### src/rtl/iterative_exec_unit_if.sv
// Request/writeback bundle between the register file read ports and the iterative execute unit.
// master: issues start/op/operands and observes status; slave: the execute unit.
interface iterative_exec_unit_if #(
  parameter int WIDTH      = 32,
  parameter int REG_ADDR_W = 2
);
  logic                  start;
  logic [2:0]            op;
  logic [WIDTH-1:0]      src1;
  logic [WIDTH-1:0]      src2;
  logic [REG_ADDR_W-1:0] dest;

  logic                  busy;
  logic                  write_enable;
  logic [REG_ADDR_W-1:0] write_register;
  logic [WIDTH-1:0]      write_data;
  logic                  zero;
  logic                  err;

  modport master (
    output start, op, src1, src2, dest,
    input  busy, write_enable, write_register, write_data, zero, err
  );

  modport slave (
    input  start, op, src1, src2, dest,
    output busy, write_enable, write_register, write_data, zero, err
  );
endinterface

### src/rtl/iterative_exec_unit.sv
// Execute stage: single-cycle ALU ops plus WIDTH-cycle shift-add MUL (and restoring DIV when EXEC_UNIT_DIV_EN).
// Write strobe 1 cycle after start (WIDTH+1 for MUL/DIV); start is dropped, not queued, while busy.
module iterative_exec_unit #(
  parameter int WIDTH      = 32,
  parameter int REG_ADDR_W = 2
) (
  input logic                  clk,
  input logic                  reset,
  iterative_exec_unit_if.slave bus
);

  localparam int CNT_W = $clog2(WIDTH);

  localparam logic [2:0] OP_ADD = 3'b000;
  localparam logic [2:0] OP_SUB = 3'b001;
  localparam logic [2:0] OP_AND = 3'b010;
  localparam logic [2:0] OP_OR  = 3'b011;
  localparam logic [2:0] OP_MUL = 3'b100;
  localparam logic [2:0] OP_SLT = 3'b101;
`ifdef EXEC_UNIT_DIV_EN
  localparam logic [2:0] OP_DIV = 3'b110;
`endif

  typedef enum logic [1:0] {
    IDLE = 2'd0,
    ITER = 2'd1,
    WB   = 2'd2
  } state_t;

  state_t state, state_nxt;

  logic [CNT_W-1:0]      cnt;
  // acc: product accumulator or partial remainder.
  // opa: multiplier (shifts right) or dividend/quotient (shifts left).
  // opb: multiplicand (shifts left) or divisor (static).
  logic [WIDTH-1:0]      acc;
  logic [WIDTH-1:0]      opa;
  logic [WIDTH-1:0]      opb;
  logic [REG_ADDR_W-1:0] dest_q;

  logic                  busy_q;
  logic                  we_q;
  logic [REG_ADDR_W-1:0] wreg_q;
  logic [WIDTH-1:0]      wdata_q;
  logic                  zero_q;
  logic                  err_q;

  logic                  op_single;
  logic                  op_iter;
  logic [WIDTH-1:0]      single_res;
  logic [WIDTH-1:0]      step_acc;
  logic [WIDTH-1:0]      step_opa;
  logic [WIDTH-1:0]      step_opb;
  logic [WIDTH-1:0]      iter_res;

  logic                  accept_single;
  logic                  accept_iter;
  logic                  reject;
  logic                  last_iter;

`ifdef EXEC_UNIT_DIV_EN
  logic                  op_div;
  logic                  is_div;
  logic [WIDTH:0]        div_shift;
  logic                  div_ge;
  logic [WIDTH-1:0]      div_sub;
`endif

  // Opcode decode and single-cycle result from the live operands.
  always_comb begin
    op_single  = 1'b0;
    op_iter    = 1'b0;
    single_res = '0;
`ifdef EXEC_UNIT_DIV_EN
    op_div     = 1'b0;
`endif
    case (bus.op)
      OP_ADD: begin
        op_single  = 1'b1;
        single_res = bus.src1 + bus.src2;
      end
      OP_SUB: begin
        op_single  = 1'b1;
        single_res = bus.src1 - bus.src2;
      end
      OP_AND: begin
        op_single  = 1'b1;
        single_res = bus.src1 & bus.src2;
      end
      OP_OR: begin
        op_single  = 1'b1;
        single_res = bus.src1 | bus.src2;
      end
      OP_SLT: begin
        op_single  = 1'b1;
        single_res = {{(WIDTH-1){1'b0}}, (bus.src1 < bus.src2)};
      end
      OP_MUL: op_iter = 1'b1;
`ifdef EXEC_UNIT_DIV_EN
      OP_DIV: begin
        op_iter = 1'b1;
        op_div  = 1'b1;
      end
`endif
      default: ;
    endcase
  end

  // One iteration step of the multi-cycle datapath.
  always_comb begin
    step_acc = acc + (opa[0] ? opb : '0);
    step_opa = opa >> 1;
    step_opb = opb << 1;
`ifdef EXEC_UNIT_DIV_EN
    div_shift = {acc, opa[WIDTH-1]};
    div_ge    = (div_shift >= {1'b0, opb});
    div_sub   = div_shift[WIDTH-1:0] - opb;
    // A zero divisor always "fits", which yields the all-ones quotient naturally.
    if (is_div) begin
      step_opb = opb;
      if (div_ge) begin
        step_acc = div_sub;
        step_opa = {opa[WIDTH-2:0], 1'b1};
      end else begin
        step_acc = div_shift[WIDTH-1:0];
        step_opa = {opa[WIDTH-2:0], 1'b0};
      end
    end
`endif
  end

`ifdef EXEC_UNIT_DIV_EN
  assign iter_res = is_div ? step_opa : step_acc;
`else
  assign iter_res = step_acc;
`endif

  always_ff @(posedge clk or posedge reset) begin
    if (reset) state <= IDLE;
    else       state <= state_nxt;
  end

  always_comb begin
    state_nxt     = state;
    accept_single = 1'b0;
    accept_iter   = 1'b0;
    reject        = 1'b0;
    last_iter     = 1'b0;
    case (state)
      IDLE: begin
        if (bus.start) begin
          if (op_single) begin
            accept_single = 1'b1;
            state_nxt     = WB;
          end else if (op_iter) begin
            accept_iter = 1'b1;
            state_nxt   = ITER;
          end else begin
            reject = 1'b1;
          end
        end
      end
      ITER: begin
        if (cnt == CNT_W'(WIDTH - 1)) begin
          last_iter = 1'b1;
          state_nxt = WB;
        end
      end
      WB:      state_nxt = IDLE;
      default: state_nxt = IDLE;
    endcase
  end

  always_ff @(posedge clk or posedge reset) begin
    if (reset) begin
      cnt     <= '0;
      acc     <= '0;
      opa     <= '0;
      opb     <= '0;
      dest_q  <= '0;
      busy_q  <= 1'b0;
      we_q    <= 1'b0;
      wreg_q  <= '0;
      wdata_q <= '0;
      zero_q  <= 1'b0;
      err_q   <= 1'b0;
`ifdef EXEC_UNIT_DIV_EN
      is_div  <= 1'b0;
`endif
    end else begin
      busy_q <= (state_nxt != IDLE);
      we_q   <= accept_single | last_iter;
      err_q  <= reject;

      if (accept_single) begin
        wreg_q  <= bus.dest;
        wdata_q <= single_res;
        zero_q  <= (single_res == '0);
      end

      if (accept_iter) begin
        cnt    <= '0;
        acc    <= '0;
        dest_q <= bus.dest;
`ifdef EXEC_UNIT_DIV_EN
        is_div <= op_div;
        opa    <= op_div ? bus.src1 : bus.src2;
        opb    <= op_div ? bus.src2 : bus.src1;
`else
        opa    <= bus.src2;
        opb    <= bus.src1;
`endif
      end else if (state == ITER) begin
        cnt <= cnt + 1'b1;
        acc <= step_acc;
        opa <= step_opa;
        opb <= step_opb;
      end

      if (last_iter) begin
        wreg_q  <= dest_q;
        wdata_q <= iter_res;
        zero_q  <= (iter_res == '0);
      end
    end
  end

  assign bus.busy           = busy_q;
  assign bus.write_enable   = we_q;
  assign bus.write_register = wreg_q;
  assign bus.write_data     = wdata_q;
  assign bus.zero           = zero_q;
  assign bus.err            = err_q;

endmodule

### src/flat_wrapper.sv
// flat-port wrapper written by rule: the top's interface ports become plain ports
module iterative_exec_unit_flat 
#(
  parameter int WIDTH      = 32,
  parameter int REG_ADDR_W = 2
)
  (clk, reset, bus_start, bus_op, bus_src1, bus_src2, bus_dest, bus_busy, bus_write_enable, bus_write_register, bus_write_data, bus_zero, bus_err);
  iterative_exec_unit_if #(.WIDTH(WIDTH), .REG_ADDR_W(REG_ADDR_W)) bus_i ();
  input logic clk;
  input logic reset;
  input wire logic [$bits(bus_i.start)-1:0] bus_start;
  input wire logic [$bits(bus_i.op)-1:0] bus_op;
  input wire logic [$bits(bus_i.src1)-1:0] bus_src1;
  input wire logic [$bits(bus_i.src2)-1:0] bus_src2;
  input wire logic [$bits(bus_i.dest)-1:0] bus_dest;
  output wire logic [$bits(bus_i.busy)-1:0] bus_busy;
  output wire logic [$bits(bus_i.write_enable)-1:0] bus_write_enable;
  output wire logic [$bits(bus_i.write_register)-1:0] bus_write_register;
  output wire logic [$bits(bus_i.write_data)-1:0] bus_write_data;
  output wire logic [$bits(bus_i.zero)-1:0] bus_zero;
  output wire logic [$bits(bus_i.err)-1:0] bus_err;
  assign bus_i.start = bus_start;
  assign bus_i.op = bus_op;
  assign bus_i.src1 = bus_src1;
  assign bus_i.src2 = bus_src2;
  assign bus_i.dest = bus_dest;
  assign bus_busy = bus_i.busy;
  assign bus_write_enable = bus_i.write_enable;
  assign bus_write_register = bus_i.write_register;
  assign bus_write_data = bus_i.write_data;
  assign bus_zero = bus_i.zero;
  assign bus_err = bus_i.err;
  iterative_exec_unit #(.WIDTH(WIDTH), .REG_ADDR_W(REG_ADDR_W)) u_core (.clk(clk), .reset(reset), .bus(bus_i));
endmodule
### config.mk
export PLATFORM = ihp-sg13g2
export DESIGN_NAME = iterative_exec_unit_flat
export DESIGN_NICKNAME = d
export VERILOG_FILES = /design/src/rtl/iterative_exec_unit_if.sv /design/src/rtl/iterative_exec_unit.sv /design/src/flat_wrapper.sv
export SDC_FILE = /design/constraint.sdc
export NUM_CORES = 1
export LEC_CHECK = 0
export BUFFER_PORTS_ARGS = -buffer_cell sg13g2_buf_2
export CAP_MARGIN = 10
export CORE_MARGIN = 17
export CORE_UTILIZATION = 59
export DETAILED_ROUTE_END_ITERATION = 10
export GPL_ROUTABILITY_DRIVEN = 0
export PLACE_DENSITY = 0.79
export SLEW_MARGIN = 40
export SYNTH_ARGS = -nofsm -noshare
export SYNTH_HDL_FRONTEND = slang
export SYNTH_SLANG_ARGS = --single-unit
### constraint.sdc
create_clock -name clk -period 5.1 [get_ports clk]
set_input_delay 0 -clock clk [delete_from_list [all_inputs] [get_ports clk]]
set_output_delay 0 -clock clk [all_outputs]
set_load 0.02 [all_outputs]
; Word level (Yosys, flattened, before mapping)
; Cells that the tools add are included.
[word_totals]
reg_bits = 143
latch_bits = 0
ram_bits = 0
rom_bits = 0
out_inout_bits = 38
mem_count = 0
[op_classes]
addsub = 4
mul = 0
n_div = 0
n_lt_le_gt_ge = 1
n_eq_ne = 7
shift = 0
muxes = 36
bitwise = 3
n_reduce_logical = 8
[op_table]
columns = op, count
row1 = $mux 32, 9
row2 = $pmux 32 s5, 1
row3 = $add 32x32->32, 2
row4 = $logic_not 32->1, 2
row5 = $and 32x32->32, 1
row6 = $lt 32x32->1, 1
row7 = $or 32x32->32, 1
row8 = $sub 32x32->32, 1
row9 = $mux 1, 17
row10 = $mux 2, 6
row11 = $mux 5, 2
row12 = $eq 3x2->1 const B, 2
row13 = $eq 3x3->1 const B, 2
row14 = $reduce_bool 2->1, 3
row15 = $add 5x1->5 const B, 1
row16 = $eq 5x5->1 const B, 1
row17 = $reduce_or 5->1, 1
row18 = $pmux 2 s2, 1
row19 = $eq 3x1->1 const B, 1
row20 = $logic_not 3->1, 1
row21 = $eq 2x1->1 const B, 1
row22 = $logic_not 2->1, 1
row23 = $or 1x1->1, 1

; Logic depth before layout (Yosys ltp)
; Gate-level depths: netlist of the first run.
[logic_depth]
word_depth = 8
ltp_mapped = 24

; Worst setup path before layout of the first run
; Ideal clock, no wire load.
[synth_path]
path_kind = register to register
from = register u_core.acc[1]
to = register u_core.zero_q, in the netlist u_core.bus.zero
setup_time_ns = 0.117
arrival_time_ns = 2.788
path_slack_ns = 2.195
stages_incl_launch_ff = 25
synth_period_minus_slack_ns = 2.905
path_cell_list = dfrbpq_1 buf_4 a22oi_1 o21ai_1 buf_4 and3_1 o21ai_1 a221oi_1 buf_4 o21ai_1 buf_4 a221oi_1 or4_1 buf_4 a221oi_1 a21oi_1 nor4_2 o21ai_1 buf_4 a221oi_1 buf_2 o21ai_1 a221oi_1 xnor2_1 a21o_1
[synth_between]
elab_chain_cells = 3
[synth_rtl]
columns = element, line
row1 = from (decl), iterative_exec_unit.sv:36  ; logic [WIDTH-1:0] acc;
row2 = from (signal assigned), iterative_exec_unit.sv:215  ; acc <= step_acc;
row3 = $add 32x32->32, iterative_exec_unit.sv:111  ; step_acc = acc + (opa[0] ? opb : '0);
row4 = $logic_not 32->1, iterative_exec_unit.sv:223  ; zero_q <= (iter_res == '0);
row5 = $mux 1, iterative_exec_unit.sv:220  ; if (last_iter) begin
row6 = to (signal assigned), iterative_exec_unit.sv:198  ; zero_q <= (single_res == '0);
row7 = to (signal assigned), iterative_exec_unit.sv:223
row8 = to (decl), iterative_exec_unit.sv:45  ; logic zero_q;
; Every way passes these cells.
; A chain may end at the register's enable or synchronous reset.

; Final worst setup path of the first run
[layout_path]
from = register u_core.opa[0]
to = register u_core.zero_q, in the netlist u_core.bus.zero
[layout_between]
elab_chain_cells = 4
[layout_rtl]
columns = element, line
row1 = from (decl), iterative_exec_unit.sv:37  ; logic [WIDTH-1:0] opa;
row2 = from (signal assigned), iterative_exec_unit.sv:210  ; opa <= bus.src2;
row3 = from (signal assigned), iterative_exec_unit.sv:216  ; opa <= step_opa;
row4 = $mux 32, iterative_exec_unit.sv:111
row5 = $add 32x32->32, iterative_exec_unit.sv:111
row6 = $logic_not 32->1, iterative_exec_unit.sv:223
row7 = $mux 1, iterative_exec_unit.sv:220
; Every way passes these cells.

==> results of run 1 <==
logic make-up (layout without fill, tap and decap cells):
kind of cell              Yosys count  in the layout  synth area share
and+or+nand+nor                   657            657             0.242
AOI/OAI and AO/OA                 602            602             0.259
buffers and inverters             397            523             0.119
DFF                               142            142             0.299
xor gates and xnor gates          115            115            0.0717
muxes                              12             12           0.00935
worst max-delay path, cell delays in order, from the launching register on:
cell and delay (ns):
dfrbpq_1 0.24, buf_1 0.18, buf_1 0.19, nand2_1 0.12, xnor2_1 0.15, a21o_1 0.16, nand2_1 0.05, a221oi_1 0.19
o21ai_1 0.29, a221oi_1 0.12, or4_1 0.28, a221oi_1 0.25, a21oi_1 0.13, nor4_2 0.20, o21ai_1 0.19, a221oi_1 0.36
o21ai_1 0.12, a221oi_1 0.19, xnor2_1 0.17, a21o_1 0.14
metrics by stage:
stage	power (mW)	hold slack [ns]	std cells	utilization	area, um2
5_1_grt	5.40	0.0144	2051	0.663	25900
6_report	5.17	0.0227	2051	0.663	25900
3_5_place_dp	3.73	0.204	1936	0.601	23400
2_1_floorplan	3.38	0.129	1925	-	23300
3_3_place_gp	3.68	0.203	1936	0.601	23400
4_1_cts	5.13	0.00367	2051	0.663	25900
synth_stat cells (31+ instances only):
cell type | count | area share
inv_1 | 145 | 0.034
nand3_1 | 75 | 0.029
a21o_1 | 31 | 0.017
nand2_1 | 199 | 0.062
a21oi_1 | 110 | 0.043
a221oi_1 | 41 | 0.026
dfrbpq_1 | 142 | 0.30
nor2_1 | 142 | 0.044
a22oi_1 | 137 | 0.064
xnor2_1 | 79 | 0.049
buf_1 | 218 | 0.068
o21ai_1 | 283 | 0.11
xor2_1 | 36 | 0.022
nor3_1 | 40 | 0.016
where the power goes:
group	switching, mW	total, mW	internal (mW)
Clock	0.438	1.38	0.938
Combinational	0.912	1.44	0.532
Sequential	0.271	2.35	2.08
layer usage:
| metal | vias to the layer above | part of all wire |
|---|---|---|
| Metal4 | 13 | 0.069 |
| Metal1 | 6896 | - |
| Metal2 | 6590 | 0.48 |
| Metal3 | 668 | 0.45 |
| Metal5 | - | 0.0014 |
area by class of cell:
| class | instances | area [um2] | area share |
|---|---|---|---|
| multi-input combinational | 1386 | 13600 | 0.525 |
| clock buffer | 49 | 1500 | 0.0582 |
| inverter | 148 | 811 | 0.0314 |
| sequential | 142 | 6960 | 0.269 |
| clock inverter | 14 | 76.2 | 0.00295 |
| timing repair buffer | 312 | 2930 | 0.113 |
worst max path at each step:
stage	cells past startpoint	slack (ns)	startpoint	end
CTS	19	1.29	u_core.opa[0]	u_core.bus.zero
finish	19	1.26	u_core.opa[0]	u_core.bus.zero
floorplan	24	2.20	u_core.acc[1]	u_core.bus.zero
global route	19	0.95	u_core.opa[0]	u_core.bus.zero
detailed placement	19	1.37	u_core.opa[0]	u_core.bus.zero
global placement	19	1.56	u_core.opa[0]	u_core.bus.zero
sequential cells by signal (all words and copies together) (netlist names):
| name | count |
|---|---|
| u_core.bus.write_register | 2 |
| u_core.opb | 32 |
| u_core.bus.write_data | 32 |
| u_core.state | 2 |
| u_core.acc | 32 |
| u_core.dest_q | 2 |
| u_core.cnt | 5 |
| u_core.opa | 32 |
| u_core.bus.busy | 1 |
| u_core.bus.zero | 1 |
| u_core.bus.err | 1 |
==> flow_summary_export.csv, run 1 <==
group,metric,value,unit
setup_path,critical_path_required,5.35,ns
hold_path,min_path_cells,4,
clock_tree,cts-hold-fix-buffers,52,
hold_path,min-delay-start,"bus_src1[29]",
cells_and_area,antennaDiodeCount,0,
setup_path,reg2reg_slack,1.26,ns
grt,grt_pass1_vias,13501,
clock_tree,cts_buffers,49,
power,leakage,970,nW
sta,setup_slack,1.26,ns
route,drtIter0Drc,1161,
placed_design,port_buffers,109,
sta,clock.fmax,260,MHz
route,wl_per_cell,27.7,um
grt,grt_pass1_wl,88700,um
synth,synth_area,0.0233,mm2
floorplanning,pin_count,110,
setup_path,cp-start-kind,"flip-flop",
route,wirelength_metal2,27000,um
route,antenna_left,0,
setup_path,path_max_fanout,8,
clock_tree,clk_pin_slew,0.03,ns
floorplanning,tap-cell-count,0,
grt,grtUsageTotal,0.136,
clock_tree,clock_tree.root_cell,"buf_8",
sta,finClkSkew,0.0192,ns
placed_design,preCtsSetupSlack,1.37,ns
setup_path,critPathKind,"reg2reg",
grt,grt_max_degree,17,
clock_tree,clock_latency,0.38,ns
cells_and_area,final_common_cell,"o21ai_1",
clock_tree,cts.sinks,142,
clock_tree,ctsResizeCount,0,
grt,grt_overflow,0,
cells_and_area,final_cell_mix,"283 x o21ai_1, 199 x nand2_1, 159 x inv_1, 151 x buf_1",
grt,use_metal3,0.222,
clock_tree,cts_tree,"built",
sta,final_hold_viol_count,0,
synth,yosysWarnings,1,
clock_tree,htreeDepth,5,
sta,slew_headroom,0.722,
route,wl_metal3,25900,um
synth,ys_seq_elements,142,
outcome,violations,"fanout limit",
floorplanning,rows,52,
outcome,status,"finished, violations left",
floorplanning,coreArea,0.0390,mm2
synth,ys.flop_type,"dfrbpq_1",
power,irDropWorstVdd,0.00421,V
grt,grt_use_metal4,0.00643,
sta,drv_slew,0,
sta,finalSetupViolations,0,
synth,synth_seq_area_share,0.299,
setup_path,cp_data_arrival_time,4.09,ns
sta,period_needed,3.84,ns
grt,metal2_usage,0.327,
synth,yosysUniqueCellTypes,33,
run,max-cap-violations,0,
floorplanning,die_width,233,um
sta,fanout_violations,1,
placed_design,post-dp-hpwl,44800,um
cells_and_area,fin_nets,2111,
sta,fin_setup_tns,0,ns
route,drt_pass1_iterations,5,
sta,tightestPinTransition,0.698,ns
synth,synthesis.instances,1925,
synth,synth_nets,1997,
route,wirelength,56900,um
route,via_per_inst,6.91,
cells_and_area,syn2layout_area_growth,11.0,%
route,drc,0,
hold_path,hold_end,"u_core.opb[29]",
setup_path,worstSetupEndpointType,"flip-flop",
floorplanning,dieArea,0.0541,mm2
hold_path,hold_path_class,"in2reg",
cells_and_area,drive_above_1_share,0.0804,
setup_path,r2r_end,"u_core.bus.zero",
synth,postSynthAreaPerCell,12.1,um2
clock_tree,post_cts.repair.setup_buffers,0,
grt,grt_busiest_layer,"Metal2",
cells_and_area,fillers,2026,
power,pwr_density_cell,200,mW/mm2
route,dr_wl_metal4,3900,um
route,vias,14167,
grt,antenna_found_initial,0,
clock_tree,cts_buffer_depth,3,
setup_path,reg2reg_depth,19,
floorplanning,start_util,0.598,
setup_path,timing.rr.start,"u_core.opa[0]",
sta,min_period_over_period,0.754,
sta,rsz0062_at_grt,"false",
floorplanning,die_y,233,um
No activity file was read; power rests on OpenSTA's default activity.
==> run 2: changes to the inputs <==
- ABC_AREA: default -> 1
- PLACE_DENSITY: 0.79 -> 0.81
- clock period: 5.1 -> 3.6 ns (I/O delays scaled with it)
==> flow_summary_export.csv, run 2 <==
group,metric,value,unit
outcome,status,"finished, violations left",
outcome,violations,"fanout limit",
synth,synthesis.instances,1635,
placed_design,port_buffers,109,
setup_path,worstSetupEndpointType,"flip-flop",
sta,tightestPinTransition,0.498,ns
clock_tree,cts_tree,"built",
synth,synth_nets,1707,
setup_path,cp-start-kind,"flip-flop",
setup_path,critical_path_required,3.86,ns
route,vias,12002,
floorplanning,die_y,215,um
floorplanning,dieArea,0.0461,mm2
route,antenna_left,0,
synth,synth_area,0.0192,mm2
setup_path,cp_num_buf_inv,1,
setup_path,reg2reg_slack,0.22,ns
synth,synth_seq_area_share,0.361,
clock_tree,cts_buffer_depth,3,
sta,drv_slew,0,
route,drtIter0Drc,924,
placed_design,placed_area,0.0204,mm2
synth,ys_seq_elements,142,
power,combPwrFrac,0.260,
power,leakage,694,nW
sta,slew_headroom,0.801,
clock_tree,htreeDepth,5,
floorplanning,tap-cell-count,0,
hold_path,min_path_cells,5,
cells_and_area,drive_above_1_share,0.125,
power,irDropWorstVdd,0.00908,V
cells_and_area,final_util,0.731,
sta,fanout_violations,1,
floorplanning,coreArea,0.0320,mm2
hold_path,hold_path_class,"in2reg",
cells_and_area,antennaDiodeCount,0,
power,seqPwrFrac,0.463,
sta,setup_slack,0.220,ns
run,max-cap-violations,0,
grt,antenna_found_initial,0,
power,swShare,0.285,
sta,fin_setup_tns,0,ns
grt,grtUsageTotal,0.139,
clock_tree,clk_pin_slew,0.02,ns
setup_path,reg2reg_depth,39,
power,p_sw,1.96,mW
grt,grt_overflow,0,
synth,synth_common_cells,"389 x nand2_1, 206 x inv_1, 151 x nand3_1, 151 x o21ai_1",
route,drc,0,
cells_and_area,fillers,1529,
setup_path,max_stage_delay,0.22,ns
sta,period_needed,3.38,ns
cells_and_area,final_cell_mix,"375 x nand2_1, 219 x inv_1, 151 x nand3_1, 151 x o21ai_1",
clock_tree,cts.sinks,142,
cells_and_area,fin_nets,1993,
placed_design,preCtsSetupSlack,0.0824,ns
synth,postSynthAreaPerCell,11.8,um2
setup_path,cp_data_arrival_time,3.64,ns
route,wirelength,48400,um
power,p_int,4.93,mW
placed_design,post-dp-hpwl,37100,um
cells_and_area,final_common_cell,"nand2_1",
sta,clock.fmax,296,MHz
synth,synth.most_common_cell,"nand2_1",
synth,yosysWarnings,1,
cells_and_area,syn2layout_area_growth,21.5,%
grt,grt_max_degree,17,
setup_path,r2r_end,"u_core.bus.zero",
sta,final_hold_viol_count,0,
grt,grt_pass1_vias,11487,
floorplanning,die_width,215,um
hold_path,min-delay-start,"bus_op[0]",
setup_path,slowest_stage,"dfrbpq_2",
setup_path,critPathKind,"reg2reg",
clock_tree,clock_tree.root_cell,"buf_8",
clock_tree,clock_latency,0.38,ns
floorplanning,start_util,0.602,
synth,yosysUniqueCellTypes,30,
power,pwr_density_cell,295,mW/mm2
cells_and_area,design_area,0.0234,mm2
grt,grt_pass1_wl,75000,um
sta,min_period_over_period,0.939,
synth,ys.flop_type,"dfrbpq_1",
route,wl_per_cell,25.1,um
route,via_per_inst,6.21,
synth,synth_top_cell_by_area,"dfrbpq_1",
floorplanning,rows,47,
route,drt_pass1_iterations,5,
hold_path,hold_end,"u_core.bus.write_data[4]",
clock_tree,cts_buffers,49,
synth,synth_top_area_share,0.361,
setup_path,crit_family,"simple AND/OR/NAND/NOR gates",
power,clkPwrFrac,0.278,
sta,hold_ws,0.123,ns
sta,finalSetupViolations,0,
synth,ys_top_cells_by_area,"dfrbpq_1 36%, nand2_1 15%, nand3_1 7.1%",
setup_path,crit_top_cell,"nand2_2",
sta,finClkSkew,0.0155,ns
setup_path,path_max_fanout,6,
setup_path,timing.rr.start,"u_core.opa[0]",
floorplanning,pin_count,110,
==> run 2: cell count changes after synthesis, moves of 25 or more <==
cell	change
xor2_1	-26
or2_1	-30
a21o_1	-28
buf_1	-166
nand3_1	+76
nand2_2	+44
nand2_1	+190
inv_1	+61
and2_1	-25
a22oi_1	-79
a221oi_1	-40
xnor2_1	-58
o21ai_1	-132
==> run 2: cell type report <==
| cell class | instances | area [um2] | share of cell area |
|---|---|---|---|
| timing repair buffer | 294 | 2970 | 0.127 |
| clock buffer | 49 | 1500 | 0.0643 |
| multi-input combinational | 1226 | 10700 | 0.459 |
| clock inverter | 14 | 76.2 | 0.00326 |
| sequential | 142 | 6960 | 0.298 |
| inverter | 208 | 1140 | 0.0487 |
==> run 2: how the worst max path moves through the flow <==
stage                        startpoint               to  cells after the start
after global routing      u_core.opa[0]  u_core.bus.zero                     39
after CTS                   bus_src2[0]  u_core.bus.zero                     50
after detailed placement    bus_src2[0]  u_core.bus.zero                     49
after global placement      bus_src2[0]  u_core.bus.zero                     49
final                     u_core.opa[0]  u_core.bus.zero                     39
after floorplan           u_core.opa[0]  u_core.bus.zero                     39
==> run 2: worst register-to-register path, delay by kind of cell (launching register included) <==
| family | cells | stage delay, ns |
|---|---|---|
| xor gates and xnor gates | 1 | 0.18 |
| buffers and inverters | 1 | 0.09 |
| DFF | 1 | 0.22 |
| AOI/OAI and AO/OA | 1 | 0.07 |
| and+or+nand+nor | 36 | 2.73 |
==> run 2: cell families after synthesis <==
kind of cell	after synthesis	synth area share
flip-flops	142	0.361
multiplexers	3	0.00283
AO/OA/AOI/OAI	309	0.152
AND/OR/NAND/NOR	883	0.375
XOR/XNOR	31	0.0234
buffers and inverters	267	0.0860
==> run 2: through the flow <==
step / power, mW / instances
after floorplan: 4.35 / 1635
after global placement: 4.79 / 1785
after detailed placement: 4.85 / 1785
after CTS: 6.82 / 1917
after global routing: 7.21 / 1933
final: 6.89 / 1933
==> run 2: power by group through the flow <==
stage | clock network, mW | logic (mW) | registers (mW)
2_1_floorplan | 0 | 1.17 | 3.19
3_3_place_gp | 0 | 1.61 | 3.18
3_5_place_dp | 0 | 1.66 | 3.19
4_1_cts | 1.91 | 1.72 | 3.18
5_1_grt | 2.00 | 1.98 | 3.23
6_report | 1.91 | 1.79 | 3.19
==> run 2: what timing repair did <==
| action | CTS | global route |
|---|---|---|
| gates resized for setup | 0 | 27 |
| hold buffers | 69 | 0 |
| setup buffers | 0 | 16 |
| hold endpoints to repair | 72 | 0 |
| endpoints found under the setup margin | 0 | 9 |
==> run 2: per-layer routing <==
metal	track usage	vias to the layer above	routed length, um	share of wire
Metal4	0.00804	17	3840	0.079
Metal5	0	-	104	0.0021
Metal2	0.320	5326	21900	0.45
Metal3	0.236	674	22600	0.47
Metal1	-	5985	-	-
==> run 3: changes to the inputs <==
- CELL_PAD_IN_SITES_DETAIL_PLACEMENT: default -> 1
- CELL_PAD_IN_SITES_GLOBAL_PLACEMENT: default -> 1
- CORE_UTILIZATION: 59 -> 46
- PLACE_DENSITY: 0.81 -> default
- PLACE_DENSITY_LB_ADDON: default -> 0.1
- SLEW_MARGIN: 40 -> 15
==> flow_summary_export.csv, run 3 (same netlist as run 2, synthesis figures left out) <==
group,metric,value,unit
outcome,status,"finished, violations left",
outcome,violations,"fanout limit",
setup_path,crit_family,"simple AND/OR/NAND/NOR gates",
clock_tree,htreeDepth,5,
route,drc,0,
sta,clock.fmax,278,MHz
cells_and_area,syn2layout_area_growth,24.4,%
hold_path,hold_path_class,"in2async",
grt,grt_pass1_wl,85300,um
floorplanning,die_y,239,um
sta,tightestPinTransition,0.415,ns
floorplanning,pin_count,110,
route,topRoutingLayerUsed,"Metal5",
route,drtIter0Drc,824,
setup_path,cp.depth,41,
floorplanning,die_width,239,um
grt,grtUsageTotal,0.128,
setup_path,cp_data_arrival_time,3.85,ns
cells_and_area,final_cells,1991,
route,dr_wl_metal4,2700,um
cells_and_area,fin_nets,2051,
sta,period_needed,3.60,ns
setup_path,cp_num_buf_inv,13,
placed_design,port_buffers,109,
grt,grt_max_degree,17,
power,irDropWorstVdd,0.00754,V
power,total_power,7.04,mW
cells_and_area,final_util,0.586,
route,via_per_inst,6.21,
route,wirelength_metal2,28600,um
placed_design,post-dp-hpwl,43400,um
clock_tree,clock_tree.root_cell,"buf_8",
sta,min_period_over_period,0.999,
cells_and_area,drive_above_1_share,0.139,
clock_tree,cts_buffers,49,
setup_path,max_stage_delay,0.36,ns
floorplanning,rows,53,
power,leakage,980,nW
route,wl_metal3,27000,um
sta,fanout_violations,1,
sta,fin_setup_tns,0,ns
cells_and_area,final_cell_mix,"358 x nand2_1, 216 x inv_1, 173 x buf_1, 151 x nand3_1, 151 x o21ai_1",
setup_path,cp-start-kind,"input port",
clock_tree,cts.sinks,142,
clock_tree,cts_buffer_depth,3,
route,wirelength,58400,um
sta,finClkSkew,0.0125,ns
clock_tree,clk_pin_slew,0.02,ns
cells_and_area,design_area,0.0240,mm2
clock_tree,cts_tree,"built",
setup_path,reg2reg_depth,39,
sta,final_hold_viol_count,0,
route,drt_pass1_iterations,5,
cells_and_area,fillers,3044,
setup_path,critical_path_required,3.85,ns
sta,slew_headroom,0.835,
placed_design,dp_cells,1794,
clock_tree,clock_latency,0.38,ns
floorplanning,start_util,0.471,
floorplanning,coreArea,0.0409,mm2
setup_path,critPathKind,"in2reg",
grt,grt_pass1_vias,12431,
power,pwr_density_cell,294,mW/mm2
route,antenna_left,0,
floorplanning,tap-cell-count,0,
route,wl_per_cell,29.3,um
floorplanning,dieArea,0.0569,mm2
setup_path,slowest_stage,"dlygate4sd3_1",
sta,finalSetupViolations,0,
grt,antenna_found_initial,0,
route,vias,12366,
run,max-cap-violations,0,
cells_and_area,final_common_cell,"nand2_1",
placed_design,placed_area,0.0205,mm2
sta,drv_slew,0,
setup_path,path_max_fanout,3,
setup_path,crit_top_cell,"buf_1",
setup_path,worstSetupEndpointType,"flip-flop",
grt,grt_overflow,0,
cells_and_area,antennaDiodeCount,0,
[run 3: changes by cell type in the layout (fill, tap and decap cells not counted), moves of 3 or more]
cell	delta
nor2b_1	-5
a21oi_2	+4
a21oi_1	-4
nand2_1	-17
inv_2	+3
inv_1	-3
nand2_2	+17
nor2b_2	+5
buf_1	+58
[run 3: stage by stage]
stage	setup WS, ns	hold WS, ns
final	0.00183	0.0331
after global routing	-0.265	0.0348
after CTS	0.0564	0.0157
after detailed placement	0.0368	0.207
after global placement	0.155	0.202
after floorplan	0.604	0.0961
[run 3: routing by layer]
layer   up-vias  track usage
Metal1     6112            -
Metal2     5853        0.298
Metal3      391        0.220
Metal4       10      0.00199
Metal5        -            0
[run 3: power by group]
part,switching [mW],internal [mW]
combinational,1.23,0.670
sequential,0.236,2.95
clock,0.619,1.33
[run 3: layout make-up]
| type | instances | area [um2] | share of cell area |
|---|---|---|---|
| clock buffer | 49 | 1500 | 0.0628 |
| clock inverter | 14 | 76.2 | 0.00318 |
| inverter | 208 | 1140 | 0.0477 |
| multi-input combinational | 1226 | 10900 | 0.454 |
| sequential | 142 | 6960 | 0.291 |
| timing repair buffer | 352 | 3400 | 0.142 |
[run 3: worst paths after layout]
kind	start	end	slack [ns]
worst max-delay path	bus_src2[0]	u_core.bus.zero	0.002
worst max register to register	u_core.opb[1]	u_core.bus.zero	0.21
worst min register to register	u_core.bus.write_data[1]	u_core.bus.write_data[1]	0.29
worst min-delay path	reset	u_core.bus.write_data[25]	0.03
min in group clk	bus_src2[1]	u_core.opa[1]	0.12
max in group asynchronous	reset	u_core.acc[7]	2.54
[run 3: repair_timing]
| item | in CTS | in global routing |
|---|---|---|
| endpoints found under the hold margin | 69 | 0 |
| setup buffers | 0 | 66 |
| hold buffers | 68 | 0 |
| gates resized for setup | 0 | 63 |
| setup endpoints to repair | 0 | 9 |
